[config.mk]
export PLATFORM = asap7
export DESIGN_NAME = dp_fifo_arbiter
export DESIGN_NICKNAME = d
export VERILOG_FILES = /design/src/rtl/dp_fifo_pkg.sv /design/src/rtl/rr_arbiter.sv /design/src/rtl/dp_fifo_arbiter.sv
export SDC_FILE = /design/constraint.sdc
export NUM_CORES = 1
export LEC_CHECK = 0
export CAP_MARGIN = 20
export CELL_PAD_IN_SITES_DETAIL_PLACEMENT = 0
export CELL_PAD_IN_SITES_GLOBAL_PLACEMENT = 1
export CORE_ASPECT_RATIO = 1.2
export CORE_MARGIN = 1.5
export CORE_UTILIZATION = 38
export CORNER = TC
export CTS_CLUSTER_SIZE = 30
export DETAILED_ROUTE_END_ITERATION = 8
export DONT_BUFFER_PORTS = 1
export GPL_TIMING_DRIVEN = 0
export PLACE_DENSITY = 0.73
export SLEW_MARGIN = 20
export SYNTH_ARGS = -nofsm -noshare
export SYNTH_HDL_FRONTEND = slang
export SYNTH_SLANG_ARGS = --single-unit
export TNS_END_PERCENT = 100
[constraint.sdc]
# times in ps, capacitances in fF
create_clock -name clk -period 968 [get_ports clk]
set_clock_uncertainty 20 [all_clocks]
set_input_delay 145.2 -clock clk [delete_from_list [all_inputs] [get_ports clk]]
set_output_delay 145.2 -clock clk [all_outputs]
set_load 5 [all_outputs]
[src/rtl/dp_fifo_pkg.sv]
`default_nettype none
// +---------------------------------------------------------------------------+
// | dp_fifo_pkg: shared widths and response-FSM states for dp_fifo_arbiter.   |
// | Rev 1.0                                                                   |
// +---------------------------------------------------------------------------+
package dp_fifo_pkg;

  localparam int DATA_W     = 32;
  localparam int ADDR_W     = 31;
  localparam int REQ_W      = 1 + ADDR_W + DATA_W;
  localparam int TID_W      = 16;
  localparam int DP_DATA_W  = TID_W + REQ_W;
  localparam int VPI_DATA_W = TID_W + DATA_W;

  typedef enum logic [1:0] {
    IDLE    = 2'd0,
    POP     = 2'd1,
    DELIVER = 2'd2
  } resp_state_t;

endpackage
`default_nettype wire

[src/rtl/rr_arbiter.sv]
`default_nettype none
// +---------------------------------------------------------------------------+
// | rr_arbiter: combinational round-robin pick of the first request at or     |
// | after ptr_i (wrapping). Rev 1.0                                           |
// +---------------------------------------------------------------------------+
module rr_arbiter #(
  parameter int N = 4
) (
  input  logic [N-1:0]         req_i,
  input  logic [$clog2(N)-1:0] ptr_i,
  output logic [N-1:0]         grant_o,
  output logic [$clog2(N)-1:0] idx_o,
  output logic                 valid_o
);

  localparam int IW = $clog2(N);

  logic [IW-1:0] pos;

  always_comb begin
    grant_o = '0;
    idx_o   = '0;
    valid_o = 1'b0;
    pos     = '0;
    for (int k = 0; k < N; k++) begin
      pos = IW'((int'(ptr_i) + k) % N);
      if (!valid_o && req_i[pos]) begin
        valid_o      = 1'b1;
        grant_o[pos] = 1'b1;
        idx_o        = pos;
      end
    end
  end

endmodule
`default_nettype wire

[src/rtl/dp_fifo_arbiter.sv]
`default_nettype none
// +---------------------------------------------------------------------------+
// | dp_fifo_arbiter: shares the DP->VPI request FIFO and VPI->DP serve FIFO   |
// | among NUM_REQ requesters, TID-tagged, with per-requester issue limits.    |
// | Rev 1.0                                                                   |
// +---------------------------------------------------------------------------+
module dp_fifo_arbiter
  import dp_fifo_pkg::*;
#(
  parameter int NUM_REQ    = 4,
  parameter int DATA_WIDTH = DATA_W,
  parameter int ADDR_WIDTH = ADDR_W,
  parameter int TID_WIDTH  = TID_W,
  parameter int MAX_OUTST  = 4,
  parameter int REQ_WIDTH  = 1 + ADDR_WIDTH + DATA_WIDTH
) (
  input  logic                            clk,
  input  logic                            rst,
  input  logic [NUM_REQ-1:0]              req_valid,
  output logic [NUM_REQ-1:0]              req_ready,
  input  logic [NUM_REQ*REQ_WIDTH-1:0]    req_payload,
  output logic [NUM_REQ-1:0]              resp_valid,
  input  logic [NUM_REQ-1:0]              resp_ready,
  output logic [DATA_WIDTH-1:0]           resp_data,
  output logic                            fifo_wr_en,
  output logic [TID_WIDTH+REQ_WIDTH-1:0]  fifo_wr_data,
  input  logic                            fifo_full,
  output logic                            fifo_rd_en,
  input  logic [TID_WIDTH+DATA_WIDTH-1:0] fifo_rd_data,
  input  logic                            fifo_empty,
  output logic                            err_bad_tid
);

  localparam int IW = $clog2(NUM_REQ);
  localparam int CW = $clog2(MAX_OUTST + 1);

  logic [IW-1:0]         rr_ptr_q, rr_ptr_d;
  logic [CW-1:0]         outst_cnt_q [NUM_REQ];
  logic [CW-1:0]         outst_cnt_d [NUM_REQ];
  resp_state_t           state_q, state_d;
  logic [IW-1:0]         tid_q, tid_d;
  logic [DATA_WIDTH-1:0] data_q, data_d;
  logic                  err_q, err_d;

  logic [NUM_REQ-1:0]    eligible;
  logic [NUM_REQ-1:0]    grant;
  logic [IW-1:0]         winner;
  logic                  issue;
  logic [REQ_WIDTH-1:0]  sel_payload;
  logic                  deliver_hs;
  logic [TID_WIDTH-1:0]  rd_tid;
  logic [IW-1:0]         rd_idx;
  logic                  rd_tid_ok;
  logic                  rd_cnt_nz;

  // A full FIFO or active reset removes every candidate, so no grant can form.
  always_comb begin
    for (int i = 0; i < NUM_REQ; i++) begin
      eligible[i] = req_valid[i] && (outst_cnt_q[i] < CW'(MAX_OUTST)) && !fifo_full && !rst;
    end
  end

  rr_arbiter #(
    .N (NUM_REQ)
  ) u_rr_arbiter (
    .req_i   (eligible),
    .ptr_i   (rr_ptr_q),
    .grant_o (grant),
    .idx_o   (winner),
    .valid_o (issue)
  );

  always_comb begin
    sel_payload = '0;
    for (int i = 0; i < NUM_REQ; i++) begin
      if (grant[i]) begin
        sel_payload = req_payload[i*REQ_WIDTH +: REQ_WIDTH];
      end
    end
  end

  assign req_ready    = grant;
  assign fifo_wr_en   = issue;
  assign fifo_wr_data = issue ? {TID_WIDTH'(winner), sel_payload} : '0;

  always_comb begin
    rr_ptr_d = rr_ptr_q;
    if (issue) begin
      rr_ptr_d = (winner == IW'(NUM_REQ - 1)) ? '0 : winner + 1'b1;
    end
  end

  // Any TID at or above NUM_REQ, including nonzero upper bits, is invalid.
  assign rd_tid    = fifo_rd_data[TID_WIDTH+DATA_WIDTH-1 -: TID_WIDTH];
  assign rd_idx    = rd_tid[IW-1:0];
  assign rd_tid_ok = rd_tid < TID_WIDTH'(NUM_REQ);

  always_comb begin
    rd_cnt_nz = 1'b0;
    for (int i = 0; i < NUM_REQ; i++) begin
      if (rd_idx == IW'(i)) begin
        rd_cnt_nz = (outst_cnt_q[i] != '0);
      end
    end
  end

  always_comb begin
    state_d    = state_q;
    tid_d      = tid_q;
    data_d     = data_q;
    err_d      = err_q;
    fifo_rd_en = 1'b0;
    resp_valid = '0;
    deliver_hs = 1'b0;
    case (state_q)
      IDLE: begin
        if (!fifo_empty && !rst) begin
          fifo_rd_en = 1'b1;
          state_d    = POP;
        end
      end
      POP: begin
        tid_d  = rd_idx;
        data_d = fifo_rd_data[DATA_WIDTH-1:0];
        if (rd_tid_ok && rd_cnt_nz) begin
          state_d = DELIVER;
        end else begin
          err_d   = 1'b1;
          state_d = IDLE;
        end
      end
      DELIVER: begin
        resp_valid = NUM_REQ'(1) << tid_q;
        if (resp_ready[tid_q]) begin
          deliver_hs = 1'b1;
          state_d    = IDLE;
        end
      end
      default: state_d = IDLE;
    endcase
  end

  assign resp_data   = data_q;
  assign err_bad_tid = err_q;

  always_comb begin
    for (int i = 0; i < NUM_REQ; i++) begin
      outst_cnt_d[i] = outst_cnt_q[i]
                     + CW'(issue && (winner == IW'(i)))
                     - CW'(deliver_hs && (tid_q == IW'(i)));
    end
  end

  always_ff @(posedge clk or posedge rst) begin
    if (rst) begin
      rr_ptr_q <= '0;
      state_q  <= IDLE;
      tid_q    <= '0;
      data_q   <= '0;
      err_q    <= 1'b0;
      for (int i = 0; i < NUM_REQ; i++) begin
        outst_cnt_q[i] <= '0;
      end
    end else begin
      rr_ptr_q <= rr_ptr_d;
      state_q  <= state_d;
      tid_q    <= tid_d;
      data_q   <= data_d;
      err_q    <= err_d;
      for (int i = 0; i < NUM_REQ; i++) begin
        outst_cnt_q[i] <= outst_cnt_d[i];
      end
    end
  end

endmodule
`default_nettype wire

# Word-level counts from Yosys, hierarchy flattened
# Cells that the tools add are included.
# W data, S select, Z words.
[totals]
reg_bits = 51
inputBits = 316
word_cells = 147
[classes]
add_sub_neg = 12
n_lt_le_gt_ge = 14
n_eq_ne = 13
n_shift = 1
mux = 49
bitwise_logic = 4
reduce_logical = 45
[ops]
columns = ["cell", "count"]
rows = [
  ["$mux W64", 4],
  ["$mux W66", 1],
  ["$logic_and A1 B1 Y1", 29],
  ["$mux W1", 21],
  ["$mux W4", 5],
  ["$lt A16 B3 Y1 const B", 1],
  ["$mux W2", 8],
  ["$lt A2 B3 Y1 const B", 5],
  ["$eq A2 B2 Y1 const B", 7],
  ["$add A3 B1 Y3", 4],
  ["$lt A3 B3 Y1 const B", 4],
  ["$or A4 B4 Y4", 3],
  ["$reduce_bool A3 Y1", 4],
  ["$sub A3 B1 Y3", 4],
  ["$bmux W1 S2", 5],
  ["$demux W1 S2", 4],
  ["$eq A2 B1 Y1 const B", 4],
  ["$ge A2 B1 Y1 const B", 4],
  ["$logic_not A2 Y1", 4],
  ["$logic_not A1 Y1", 6],
  ["$pmux W2 S3", 1],
  ["$add A2 B1 Y2 const B", 2],
  ["$add A2 B2 Y2 const B", 2],
  ["$ne A2 B2 Y1 const B", 2],
  ["3 further kinds", 4],
]

# Depth between registers and ports, before layout
# Gate-level depths: netlist (run 1).
[logic_depth]
ltp_word = 21
mapped_depth = 11
depth_no_buf = 9

# By module
# From an unflattened synthesis (run 1), not the netlist that was laid out.
[unflattened]
cells_unflattened = 550
area_unflattened_um2 = 68.468
[by_module_without_submodules]
columns = ["module", "n_inst", "cells_per_inst", "area_each_um2", "seq_area_each_um2"]
rows = [
  ["dp_fifo_arbiter", 1, 517, 64.764, 19.333],
  ["rr_arbiter", 1, 33, 3.703, 0.000],
]

# Worst setup path after synthesis (run 1)
# OpenSTA, ideal clock, no wires.
[synth_path]
path_kind = "in2out"
startpoint = "input rst"
endpoint = "output fifo_wr_data[26]"
t_arrival_ps = 388.4
required_time_ps = 802.8
setup_slack_ps = 414.4
cell_stages = 8
n_path_buf = 2
cell_sequence = "NOR2x2 -> AND3x2 -> AO21x1 -> AOI211x1 -> BUFx6f -> BUFx4f -> AO222x2 -> AO21x1"
[synth_via]
elab_chain_cells = 19
word_cells_on_any_way = 35
cone_classes = "mux: 21; bitwise: 3; reduce/logical: 11"
[synth_lines]
columns = ["element", "line_no", "source"]
rows = [
  ["from (decl)", "dp_fifo_arbiter.sv:18", "input logic rst,"],
  ["$logic_not A1 Y1 (no line) (*)", "n/a", ""],
  ["$logic_and A1 B1 Y1", "dp_fifo_arbiter.sv:59", "eligible[i] = req_valid[i] && (outst_cnt_q[i] < CW'(MAX_OUTST)) && !fifo_full && !rst;"],
  ["$bmux W1 S2", "rr_arbiter.sv:27", "if (!valid_o && req_i[pos]) begin"],
  ["$mux W1 (not written as such)", "rr_arbiter.sv:27", ""],
  ["$mux W1", "rr_arbiter.sv:27", ""],
  ["$logic_not A1 Y1", "rr_arbiter.sv:27", ""],
  ["$logic_and A1 B1 Y1", "rr_arbiter.sv:27", ""],
  ["$mux W1", "rr_arbiter.sv:27", ""],
  ["$logic_not A1 Y1", "rr_arbiter.sv:27", ""],
  ["$logic_and A1 B1 Y1", "rr_arbiter.sv:27", ""],
  ["$mux W1", "rr_arbiter.sv:27", ""],
  ["$logic_not A1 Y1", "rr_arbiter.sv:27", ""],
  ["$logic_and A1 B1 Y1", "rr_arbiter.sv:27", ""],
  ["$mux W4", "rr_arbiter.sv:27", ""],
  ["$mux W64 (4 in series)", "dp_fifo_arbiter.sv:76", "if (grant[i]) begin"],
  ["$mux W66 (*)", "dp_fifo_arbiter.sv:84", "assign fifo_wr_data = issue ? {TID_WIDTH'(winner), sel_payload} : '0;"],
  ["to (decl)", "dp_fifo_arbiter.sv:26", "output logic [TID_WIDTH+REQ_WIDTH-1:0] fifo_wr_data,"],
]
# Every way passes the cells marked *; elsewhere a longest branch is shown, timed or not. The select of a mux whose other input is x is not followed.

# Worst setup path after layout (run 1)
[layout_path]
startpoint = "input rst"
endpoint = "output fifo_wr_data[61]"
[layout_via]
word_cells_on_any_way = 35
cone_classes = "mux: 21; bitwise: 3; reduce/logical: 11"
[layout_lines]
columns = ["element", "line_no", "source"]
rows = [
  ["$logic_not A1 Y1 (no line) (*)", "n/a", ""],
  ["$logic_and A1 B1 Y1", "dp_fifo_arbiter.sv:59", ""],
  ["$bmux W1 S2", "rr_arbiter.sv:27", ""],
  ["$mux W1 (not written as such)", "rr_arbiter.sv:27", ""],
  ["$mux W1", "rr_arbiter.sv:27", ""],
  ["$logic_not A1 Y1", "rr_arbiter.sv:27", ""],
  ["$logic_and A1 B1 Y1", "rr_arbiter.sv:27", ""],
  ["$mux W1", "rr_arbiter.sv:27", ""],
  ["$logic_not A1 Y1", "rr_arbiter.sv:27", ""],
  ["$logic_and A1 B1 Y1", "rr_arbiter.sv:27", ""],
  ["$mux W1", "rr_arbiter.sv:27", ""],
  ["$logic_not A1 Y1", "rr_arbiter.sv:27", ""],
  ["$logic_and A1 B1 Y1", "rr_arbiter.sv:27", ""],
  ["$mux W4 (*)", "rr_arbiter.sv:27", ""],
  ["via req_ready[3]", "dp_fifo_arbiter.sv:20", "output logic [NUM_REQ-1:0] req_ready,"],
  ["$mux W64 (*)", "dp_fifo_arbiter.sv:76", ""],
  ["$mux W66 (*)", "dp_fifo_arbiter.sv:84", ""],
]
# Mark *: on every way through the listed nets, which the timed path passes. The rest lies on a longest branch. The select of a mux whose other input is x is not followed.

==> reports/metrics.cfg, run 1 <==
[setup_path]
critPathMaxFanout=10
critPathArrivalTime_ps=418
setup.worst_path.start_class=input port
crit_type=input port to primary output
worstSetupEndpointType=primary output
critPathRequiredTime_ps=803

[clocking]
clk_latency_ps=59
ctsHoldBuffers=0
cts_setup_buffers=0
cts_resized=0
cts_sinks=51
cts_max_path_buffers=2
htree_levels=2
path_clk_slew_ps=27
cts-root-buf=BUFx4
numCtsBuffers=5
cts_tree=done

[route]
dr.pass1.iters=4
routedWlPerCell_um=4.10
route.vias.total=5569
drc_errors=0
ant_nets=0
wl_um=2590
drtIter0Drc=213
vias_per_cell=8.81

[die]
core_area_um2=160
row_count=51
initial_utilization=0.386
die_w_um=14.6
io_pins=439
dieHeight_um=17.0
dieArea_um2=248

[timing]
fmax_mhz=1720
slew_headroom=0.784
finalMaxSlewViolations=0
min_period_ps=583
hold_ws_ps=36.3
setup_viol_count_final=0
tightest_slew_ps=69.2
hold_viol_final=0
timing.final.crit_share=0.602
finalSetupTns_ps=0
grt_setup_unrepaired=false

[pwr]
power_leakage_nw=58.4
p_clk_frac=0.116
switching_share=0.426
ir_drop_v=0.000876
power_switching_w=0.000110
power_density_mw_per_mm2=3760
power.share.sequential=0.335
p_comb_frac=0.550
internal-power_w=0.000148

[synth]
synth_cells=458
syn_avg_cell_area_um2=0.135
synthArstFlopShare=1.00
netlist-cell-type-count=39
yosysWarnings=1
ys_seq_area_frac=0.314
netlist_area_um2=61.6
synth_seq_cells=51
yosys_most_used_dff=DFFASRHQNx1

[global_routing]
first_global_vias=5066
grt_start_max_net_pins=25
overflow=0
grt_first_pass_wirelength_um=3450
grt.total_usage=0.116

[cells_and_area]
fillCellCount=798
area_growth_pct=11.4
mostFrequentLayoutCells=AO21x1, AO222x2, INVx1
final_common_cell=AO21x1
num_antenna_cells=0
drive_above_1_share=0.398
finish.net_count=849

[flow_run]
cap_violations=0

[run_status]
run_status=finished, final reports clean

[placement]
dp.final_hpwl_um=2300
place_congestion=0.686
io_buffers=0

[hold_path]
hp-class=flip-flop to flip-flop

==> worst max-delay path, cell delays in order <==
cell and delay (ps):
NOR2x2 22, AND3x2 42, AO21x1 21, AOI211x1 35, BUFx2 51, AO222x2 53
AO21x1 40
==> cells by family after synthesis <==
family	share of synthesized area
buf+inv	0.116
flops	0.314
other cells	0.00142
xor+xnor	0.0416
simple gates	0.0847
compound gates	0.433
fa+ha+maj	0.00993
==> per-layer routing <==
metal / up-vias / routed length [µm] / share of wire / GRT usage
M5: 10 / 358 / 0.14 / 0.0863
M3: 736 / 940 / 0.36 / 0.186
M4: 260 / 622 / 0.24 / 0.118
M2: 2745 / 663 / 0.26 / 0.197
M1: 1816 / - / - / -
M7: - / 0 / 0 / 0
M6: 2 / 7 / 0.0027 / 0.00332
==> flip-flops by register name, indices dropped and copies added (netlist names) <==
| name | flops |
|---|---|
| tid_q | 2 |
| rr_ptr_q | 2 |
| err_bad_tid | 1 |
| resp_data | 32 |
| outst_cnt_q | 12 |
| state_q | 2 |
==> metrics by stage <==
step	setup slack [ps]	util	instance area [µm²]	power, W	instances
2_1_floorplan	414	-	64.4	0.000217	521
3_5_place_dp	382	0.426	68.0	0.000230	625
4_1_cts	382	0.430	68.7	0.000260	632
5_1_grt	371	0.430	68.7	0.000267	632
3_3_place_gp	370	0.421	67.4	0.000228	623
6_report	385	0.430	68.7	0.000259	632
==> power groups by stage <==
stage	logic [W]	registers, W	clock network [W]
6_report	0.000142	0.0000865	0.0000300
3_5_place_dp	0.000142	0.0000883	0
2_1_floorplan	0.000131	0.0000867	0
5_1_grt	0.000147	0.0000873	0.0000325
4_1_cts	0.000142	0.0000864	0.0000308
3_3_place_gp	0.000140	0.0000882	0
==> path summary, 6_finish.rpt <==
kind,endpoint,depth (start not counted),slack [ps],startpoint
worst max-delay path,fifo_wr_data[61],7,385,rst
worst max register to register,outst_cnt_q[11],9,533,outst_cnt_q[5]
worst min register to register,err_bad_tid,1,36,err_bad_tid
min in group asynchronous,rr_ptr_q[0],1,48,rst
worst min-delay path,err_bad_tid,1,36,err_bad_tid
max in group asynchronous,resp_data[21],3,797,rst
==> cell type report <==
class                   instances  area [µm²]  share of cell area
multi-input cells             295        35.1               0.511
flip-flops and latches         51        19.3               0.281
plain buffers                  57        4.83              0.0703
well taps                     102        2.97              0.0433
tie cells                      65        2.84              0.0414
inverters                      53        2.33              0.0340
repair buffers                  2       0.642             0.00934
clock buffers                   6       0.583             0.00849
clock inverters                 1      0.0729             0.00106
==> synthesized netlist by cell type, types with 2 or more instances <==
cell type	instances	area share
AND2x2	6	0.0085
AND3x1	5	0.0071
AND3x2	2	0.0033
AND4x1	11	0.018
AO21x1	95	0.13
AO21x2	10	0.017
AO221x1	2	0.0047
AO222x2	64	0.18
AO32x1	2	0.0038
BUFx2	41	0.048
BUFx3	9	0.013
BUFx4f	3	0.0057
BUFx6f	3	0.0071
DFFASRHQNx1	51	0.31
FAx1	3	0.0099
INVx1	53	0.038
NAND2x1	7	0.0099
NAND3x1	3	0.0078
NOR2x1	3	0.0043
OA211x2	3	0.0057
OA21x2	39	0.065
OAI21x1	5	0.0095
OR3x1	4	0.0057
OR4x1	5	0.0083
XNOR2x2	14	0.036
XOR2x2	2	0.0052
No activity file was read; power rests on OpenSTA's default activity.
==> run 2: changes to the inputs <==
Settings changed: PLACE_DENSITY 0.73 to 0.76.
Clock period 968 ps to 510 ps, I/O delays scaled along.
==> reports/metrics.cfg, run 2 (synthesis results as in run 1) <==
[run_status]
run_status=finished, final reports clean  ; unchanged

[route]
wl_um=2690  ; was 2590 µm
ant_nets=0  ; unchanged
vias_per_cell=8.56  ; was 8.81
route.vias.total=5732  ; was 5569
routedWlPerCell_um=4.01  ; was 4.10 µm
drtIter0Drc=174  ; was 213
dr.pass1.iters=4  ; unchanged
drc_errors=0  ; unchanged
route.m4.wl_um=613  ; was 622 µm
wl_m3_um=977  ; was 940 µm
drt-m2-wl_um=708  ; was 663 µm

[die]
core_area_um2=160  ; unchanged
io_pins=439  ; unchanged
dieHeight_um=17.0  ; unchanged
initial_utilization=0.386  ; unchanged
die_w_um=14.6  ; unchanged
row_count=51  ; unchanged
dieArea_um2=248  ; unchanged

[setup_path]
path_buf_inv=2  ; was 1
critPathMaxFanout=10  ; unchanged
worstSetupEndpointType=primary output  ; unchanged
crit_path_max_incr_delay_ps=85  ; was 53 ps
crit_type=flip-flop to primary output  ; was input port to primary output
critPathArrivalTime_ps=398  ; was 418 ps
crit_path_frequent_cell=AO21x1  ; unchanged
setup.worst_path.start_class=flip-flop  ; was input port
crit_family=compound AO/OA/AOI/OAI gates  ; unchanged
critPathRequiredTime_ps=414  ; was 803 ps
critical_path.cell_chain=AND3x2, AO21x1, AOI211x1, BUFx6f, BUFx4f, AO222x2, AO21x1  ; was NOR2x2, AND3x2, AO21x1, AOI211x1, BUFx2, AO222x2, AO21x1
crit_slowest_cell=DFFASRHQNx1  ; was AO222x2

[timing]
fmax_mhz=2020
setup_viol_count_final=0  ; unchanged
slew_headroom=0.786  ; was 0.784
hold_viol_final=0  ; unchanged
min_period_ps=495
timing.final.crit_share=0.970
tightest_slew_ps=68.5  ; was 69.2 ps
finalMaxSlewViolations=0  ; unchanged
grt_setup_unrepaired=false  ; unchanged
finalSetupTns_ps=0  ; unchanged

[global_routing]
grt_first_pass_wirelength_um=3570  ; was 3450 µm
grt.total_usage=0.121  ; was 0.116
overflow=0  ; unchanged
first_global_vias=5336  ; was 5066
grt_start_max_net_pins=26  ; was 25

[clocking]
htree_levels=2  ; unchanged
cts_max_path_buffers=2  ; unchanged
path_clk_slew_ps=29  ; was 27 ps
numCtsBuffers=5  ; unchanged
cts_tree=done  ; unchanged
cts_sinks=51  ; unchanged
cts-root-buf=BUFx4  ; unchanged
clk_latency_ps=60  ; was 59 ps

[placement]
place_congestion=0.714  ; was 0.686
dpl.cell_count=625  ; unchanged
io_buffers=0  ; unchanged
dp.final_hpwl_um=2380  ; was 2300 µm

[cells_and_area]
final_cell_count_no_fill=670  ; was 632
area_growth_pct=16.2  ; was 11.4%
finish.net_count=886  ; was 849
num_antenna_cells=0  ; unchanged
largest_reg_flops=32  ; unchanged
final_common_cell=AO21x1  ; unchanged
mostFrequentLayoutCells=AO21x1, BUFx2, AO222x2  ; was AO21x1, AO222x2, INVx1
drive_above_1_share=0.440  ; was 0.398

[pwr]
ir_drop_v=0.00185  ; was 0.000876 V
p_total_w=0.000509  ; was 0.000259 W
power_density_mw_per_mm2=7110  ; was 3760 mW/mm²
power_leakage_nw=61.4  ; was 58.4 nW

[hold_path]
hp-class=input port to async pin  ; was flip-flop to flip-flop

[flow_run]
cap_violations=0  ; unchanged

-- run 2: through the flow --
stage	hold WS, ps	setup slack (ps)	utilization	instance area, µm²
after floorplan	33.7	90.0	-	64.4
after global placement	35.9	47.8	0.421	67.4
after detailed placement	36.1	60.1	0.425	68.0
after CTS	3.41	1.76	0.447	71.5
after global routing	2.57	0.126	0.448	71.6
final	4.08	15.2	0.448	71.6
-- run 2: worst reg2reg max path, stage delays in order (launching register included) --
cell	delay, ps
DFFASRHQNx1	85
AND3x2	48
OAI22x1	14
AO32x1	45
BUFx6f	31
BUFx12f	25
OR4x1	50
FAx1	31
XNOR2x2	42
XNOR2x2	28
-- run 2: area by class of cell --
| class | count | area, µm² |
|---|---|---|
| inverters | 53 | 2.35 |
| multi-input cells | 295 | 35.1 |
| plain buffers | 57 | 4.86 |
| tie cells | 65 | 2.84 |
| clock inverters | 2 | 0.175 |
| fillers | 757 | 88.3 |
| repair buffers | 39 | 3.30 |
| flip-flops and latches | 51 | 19.3 |
| clock buffers | 6 | 0.714 |
| well taps | 102 | 2.97 |
-- run 2: power by group --
part           leakage, nW  switching [W]  internal [W]
clock                 1.11      0.0000395     0.0000282
combinational         50.7       0.000156      0.000122
sequential            9.53      0.0000201      0.000143
total                 61.4       0.000215      0.000294
-- run 2: what timing repair did --
item | 4_1_cts | 5_1_grt
gates resized for setup | 0 | 3
setup buffers | 0 | 1
endpoints found under the setup margin | 0 | 28
endpoints found under the hold margin | 44 | 0
hold buffers | 36 | 0
-- run 2: path summary, 6_finish.rpt --
path | from | to | slack [ps] | cells past startpoint
max reg2reg | outst_cnt_q[5] | outst_cnt_q[11] | 75 | 9
min in group clk | fifo_rd_data[10] | resp_data[10] | 13 | 2
min reg2reg | err_bad_tid | err_bad_tid | 36 | 1
min | rst | outst_cnt_q[4] | 4 | 2
max | outst_cnt_q[5] | fifo_wr_data[40] | 15 | 7
max in group asynchronous | rst | resp_data[27] | 401 | 3
-- run 2: metal layers --
layer  up-vias  track usage
M1        1891            -
M5           4       0.0971
M3         736        0.197
M4         247        0.119
M7           -            0
M2        2850        0.198
M6           4      0.00230
==> run 3: changes to the inputs <==
Settings changed: CORE_AREA from default to 0.5 0.5 14.6 14.8, CORE_ASPECT_RATIO 1.2 to default, CORE_MARGIN 1.5 to default, CORE_UTILIZATION 38 to default, DIE_AREA from default to 0 0 15.1 15.3, PLACE_DENSITY 0.76 to 0.65, SETUP_SLACK_MARGIN from default to 20.0.
==> reports/metrics.cfg, run 3 (synthesis results as in run 1) <==
[die]
die_w_um=15.1  ; was 14.6 µm
row_count=52  ; was 51
dieArea_um2=231  ; was 248 µm²
dieHeight_um=15.3  ; was 17.0 µm
initial_utilization=0.313  ; was 0.386
io_pins=439  ; unchanged
core_area_um2=197  ; was 160 µm²

[setup_path]
critPathArrivalTime_ps=384  ; was 398 ps
endpoint=fifo_wr_data[49]  ; was fifo_wr_data[40]
reg2reg_to=outst_cnt_q[11]  ; unchanged
r2r_cells=10  ; was 9
cp.depth=7  ; unchanged
reg2reg_from=rr_ptr_q[0]  ; was outst_cnt_q[5]
critPathRequiredTime_ps=414  ; about the same
path_buf_inv=2  ; unchanged
critical_path.cell_chain=AND3x4, AND2x2, AO32x1, BUFx6f, BUFx4f, AO222x2, AO21x2  ; was AND3x2, AO21x1, AOI211x1, BUFx6f, BUFx4f, AO222x2, AO21x1
setup.worst_path.start_class=flip-flop  ; unchanged
critPathLaunch=outst_cnt_q[11]  ; was outst_cnt_q[5]
critPathMaxFanout=10  ; unchanged
crit_type=flip-flop to primary output  ; unchanged
worstSetupEndpointType=primary output  ; unchanged
crit_family=compound AO/OA/AOI/OAI gates  ; unchanged
rrSetupSlack_ps=88  ; was 75 ps
crit_slowest_cell=DFFASRHQNx1  ; unchanged
crit_path_max_incr_delay_ps=79  ; was 85 ps

[pwr]
power_density_mw_per_mm2=7210  ; was 7110 mW/mm²
power_leakage_nw=65.2  ; was 61.4 nW
p_total_w=0.000530  ; was 0.000509 W
ir_drop_v=0.00150  ; was 0.00185 V

[placement]
io_buffers=0  ; unchanged
place_congestion=0.669  ; was 0.714
dp.final_hpwl_um=2140  ; was 2380 µm

[global_routing]
grt_start_max_net_pins=26  ; unchanged
first_global_vias=5541  ; was 5336
overflow=0  ; unchanged
grt.total_usage=0.121  ; about the same
grt_first_pass_wirelength_um=3340  ; was 3570 µm

[timing]
tightest_slew_ps=67.0  ; was 68.5 ps
timing.final.crit_share=0.943  ; was 0.970
finalMaxSlewViolations=0  ; unchanged
finalSetupTns_ps=0  ; unchanged
fmax_mhz=2080  ; was 2020 MHz
hold_viol_final=0  ; unchanged
grt_setup_unrepaired=true  ; was false
setup_viol_count_final=0  ; unchanged
min_period_ps=481  ; was 495 ps
slew_headroom=0.791  ; was 0.786

[route]
wl_m3_um=940  ; was 977 µm
routedWlPerCell_um=3.65  ; was 4.01 µm
drc_errors=0  ; unchanged
dr.pass1.iters=4  ; unchanged
drt-m2-wl_um=626  ; was 708 µm
wl_um=2490  ; was 2690 µm
route.m4.wl_um=594  ; was 613 µm
drtIter0Drc=155  ; was 174
ant_nets=0  ; unchanged
route.vias.total=5700  ; was 5732
vias_per_cell=8.36  ; was 8.56

[cells_and_area]
area_growth_pct=19.3  ; was 16.2%
mostFrequentLayoutCells=BUFx2, AO222x2, AO21x1  ; was AO21x1, BUFx2, AO222x2
largest_reg_flops=32  ; unchanged
finish.net_count=896  ; was 886
final_common_cell=BUFx2  ; was AO21x1
drive_above_1_share=0.512  ; was 0.440
num_antenna_cells=0  ; unchanged

[hold_path]
min_path_cells=2
hp-class=input port to flip-flop  ; was input port to async pin

[clocking]
cts_tree=done  ; unchanged
cts-root-buf=BUFx4  ; unchanged
htree_levels=2  ; unchanged
numCtsBuffers=5  ; unchanged
path_clk_slew_ps=29  ; about the same
clk_latency_ps=59  ; was 60 ps
cts_max_path_buffers=2  ; unchanged
cts_sinks=51  ; unchanged

[flow_run]
cap_violations=0  ; unchanged

[run_status]
run_status=finished, final reports clean  ; unchanged

## run 3: cell types whose count changed in the layout (fill, tap and decap cells not counted), sizes merged
cell  before  now
BUF      102  113
INV       55   54
## run 3: worst register-to-register path, stage by stage (launching register included)
cell	delay [ps]
DFFASRHQNx1	58
BUFx3	27
AND4x1	40
OAI22x1	14
AO32x1	44
BUFx6f	30
BUFx12f	24
OR4x1	48
FAx1	32
XNOR2x2	41
XNOR2x2	28
## run 3: how the worst min path moves through the flow
stage	slack, ps	end	start
after CTS	0.03	tid_q[1]	fifo_rd_data[33]
after global routing	0.5	state_q[0]	fifo_empty
final	2	state_q[0]	fifo_empty
after floorplan	34	err_bad_tid	err_bad_tid
after global placement	36	err_bad_tid	err_bad_tid
after detailed placement	38	err_bad_tid	err_bad_tid
## run 3: per-stage QoR
stage	cell area (µm²)	util	setup WS [ps]	hold slack, ps	std cells
after detailed placement	68.0	0.345	63.9	38.0	627
final	73.5	0.373	29.1	2.14	682
after CTS	72.3	0.367	24.1	0.0263	673
after global routing	73.5	0.373	17.3	0.503	682
after global placement	67.4	0.342	43.0	36.2	625
after floorplan	64.4	-	90.0	33.7	521
## run 3: cell type report
| cell class | count | area, µm² |
|---|---|---|
| timing repair buffer | 49 | 4.16 |
| clock inverter | 1 | 0.117 |
| tap | 104 | 3.03 |
| tie | 65 | 2.84 |
| buffer | 57 | 4.94 |
| sequential | 51 | 19.3 |
| multi-input combinational | 295 | 35.9 |
| inverter | 53 | 2.35 |
| clock buffer | 7 | 0.919 |
| fill | 946 | 124 |
## run 3: power by group
part / internal [W] / switching, W
Sequential: 0.000143 / 0.0000180
Combinational: 0.000134 / 0.000160
Clock: 0.0000357 / 0.0000394
Total: 0.000313 / 0.000217
## run 3: routing by layer
layer  GRT usage  share of wire
M2         0.195           0.25
M3         0.196           0.38
M4         0.138           0.24
M5        0.0844           0.13
M6             0              0
M7             0              0
## run 3: timing repair
| item | in CTS | in global routing |
|---|---|---|
| hold buffers | 34 | 1 |
| gates cloned | 0 | 0 |
| endpoints found under the hold margin | 44 | 1 |
| setup endpoints to repair | 49 | 49 |
| gates resized for setup | 29 | 15 |
| setup buffers | 4 | 8 |
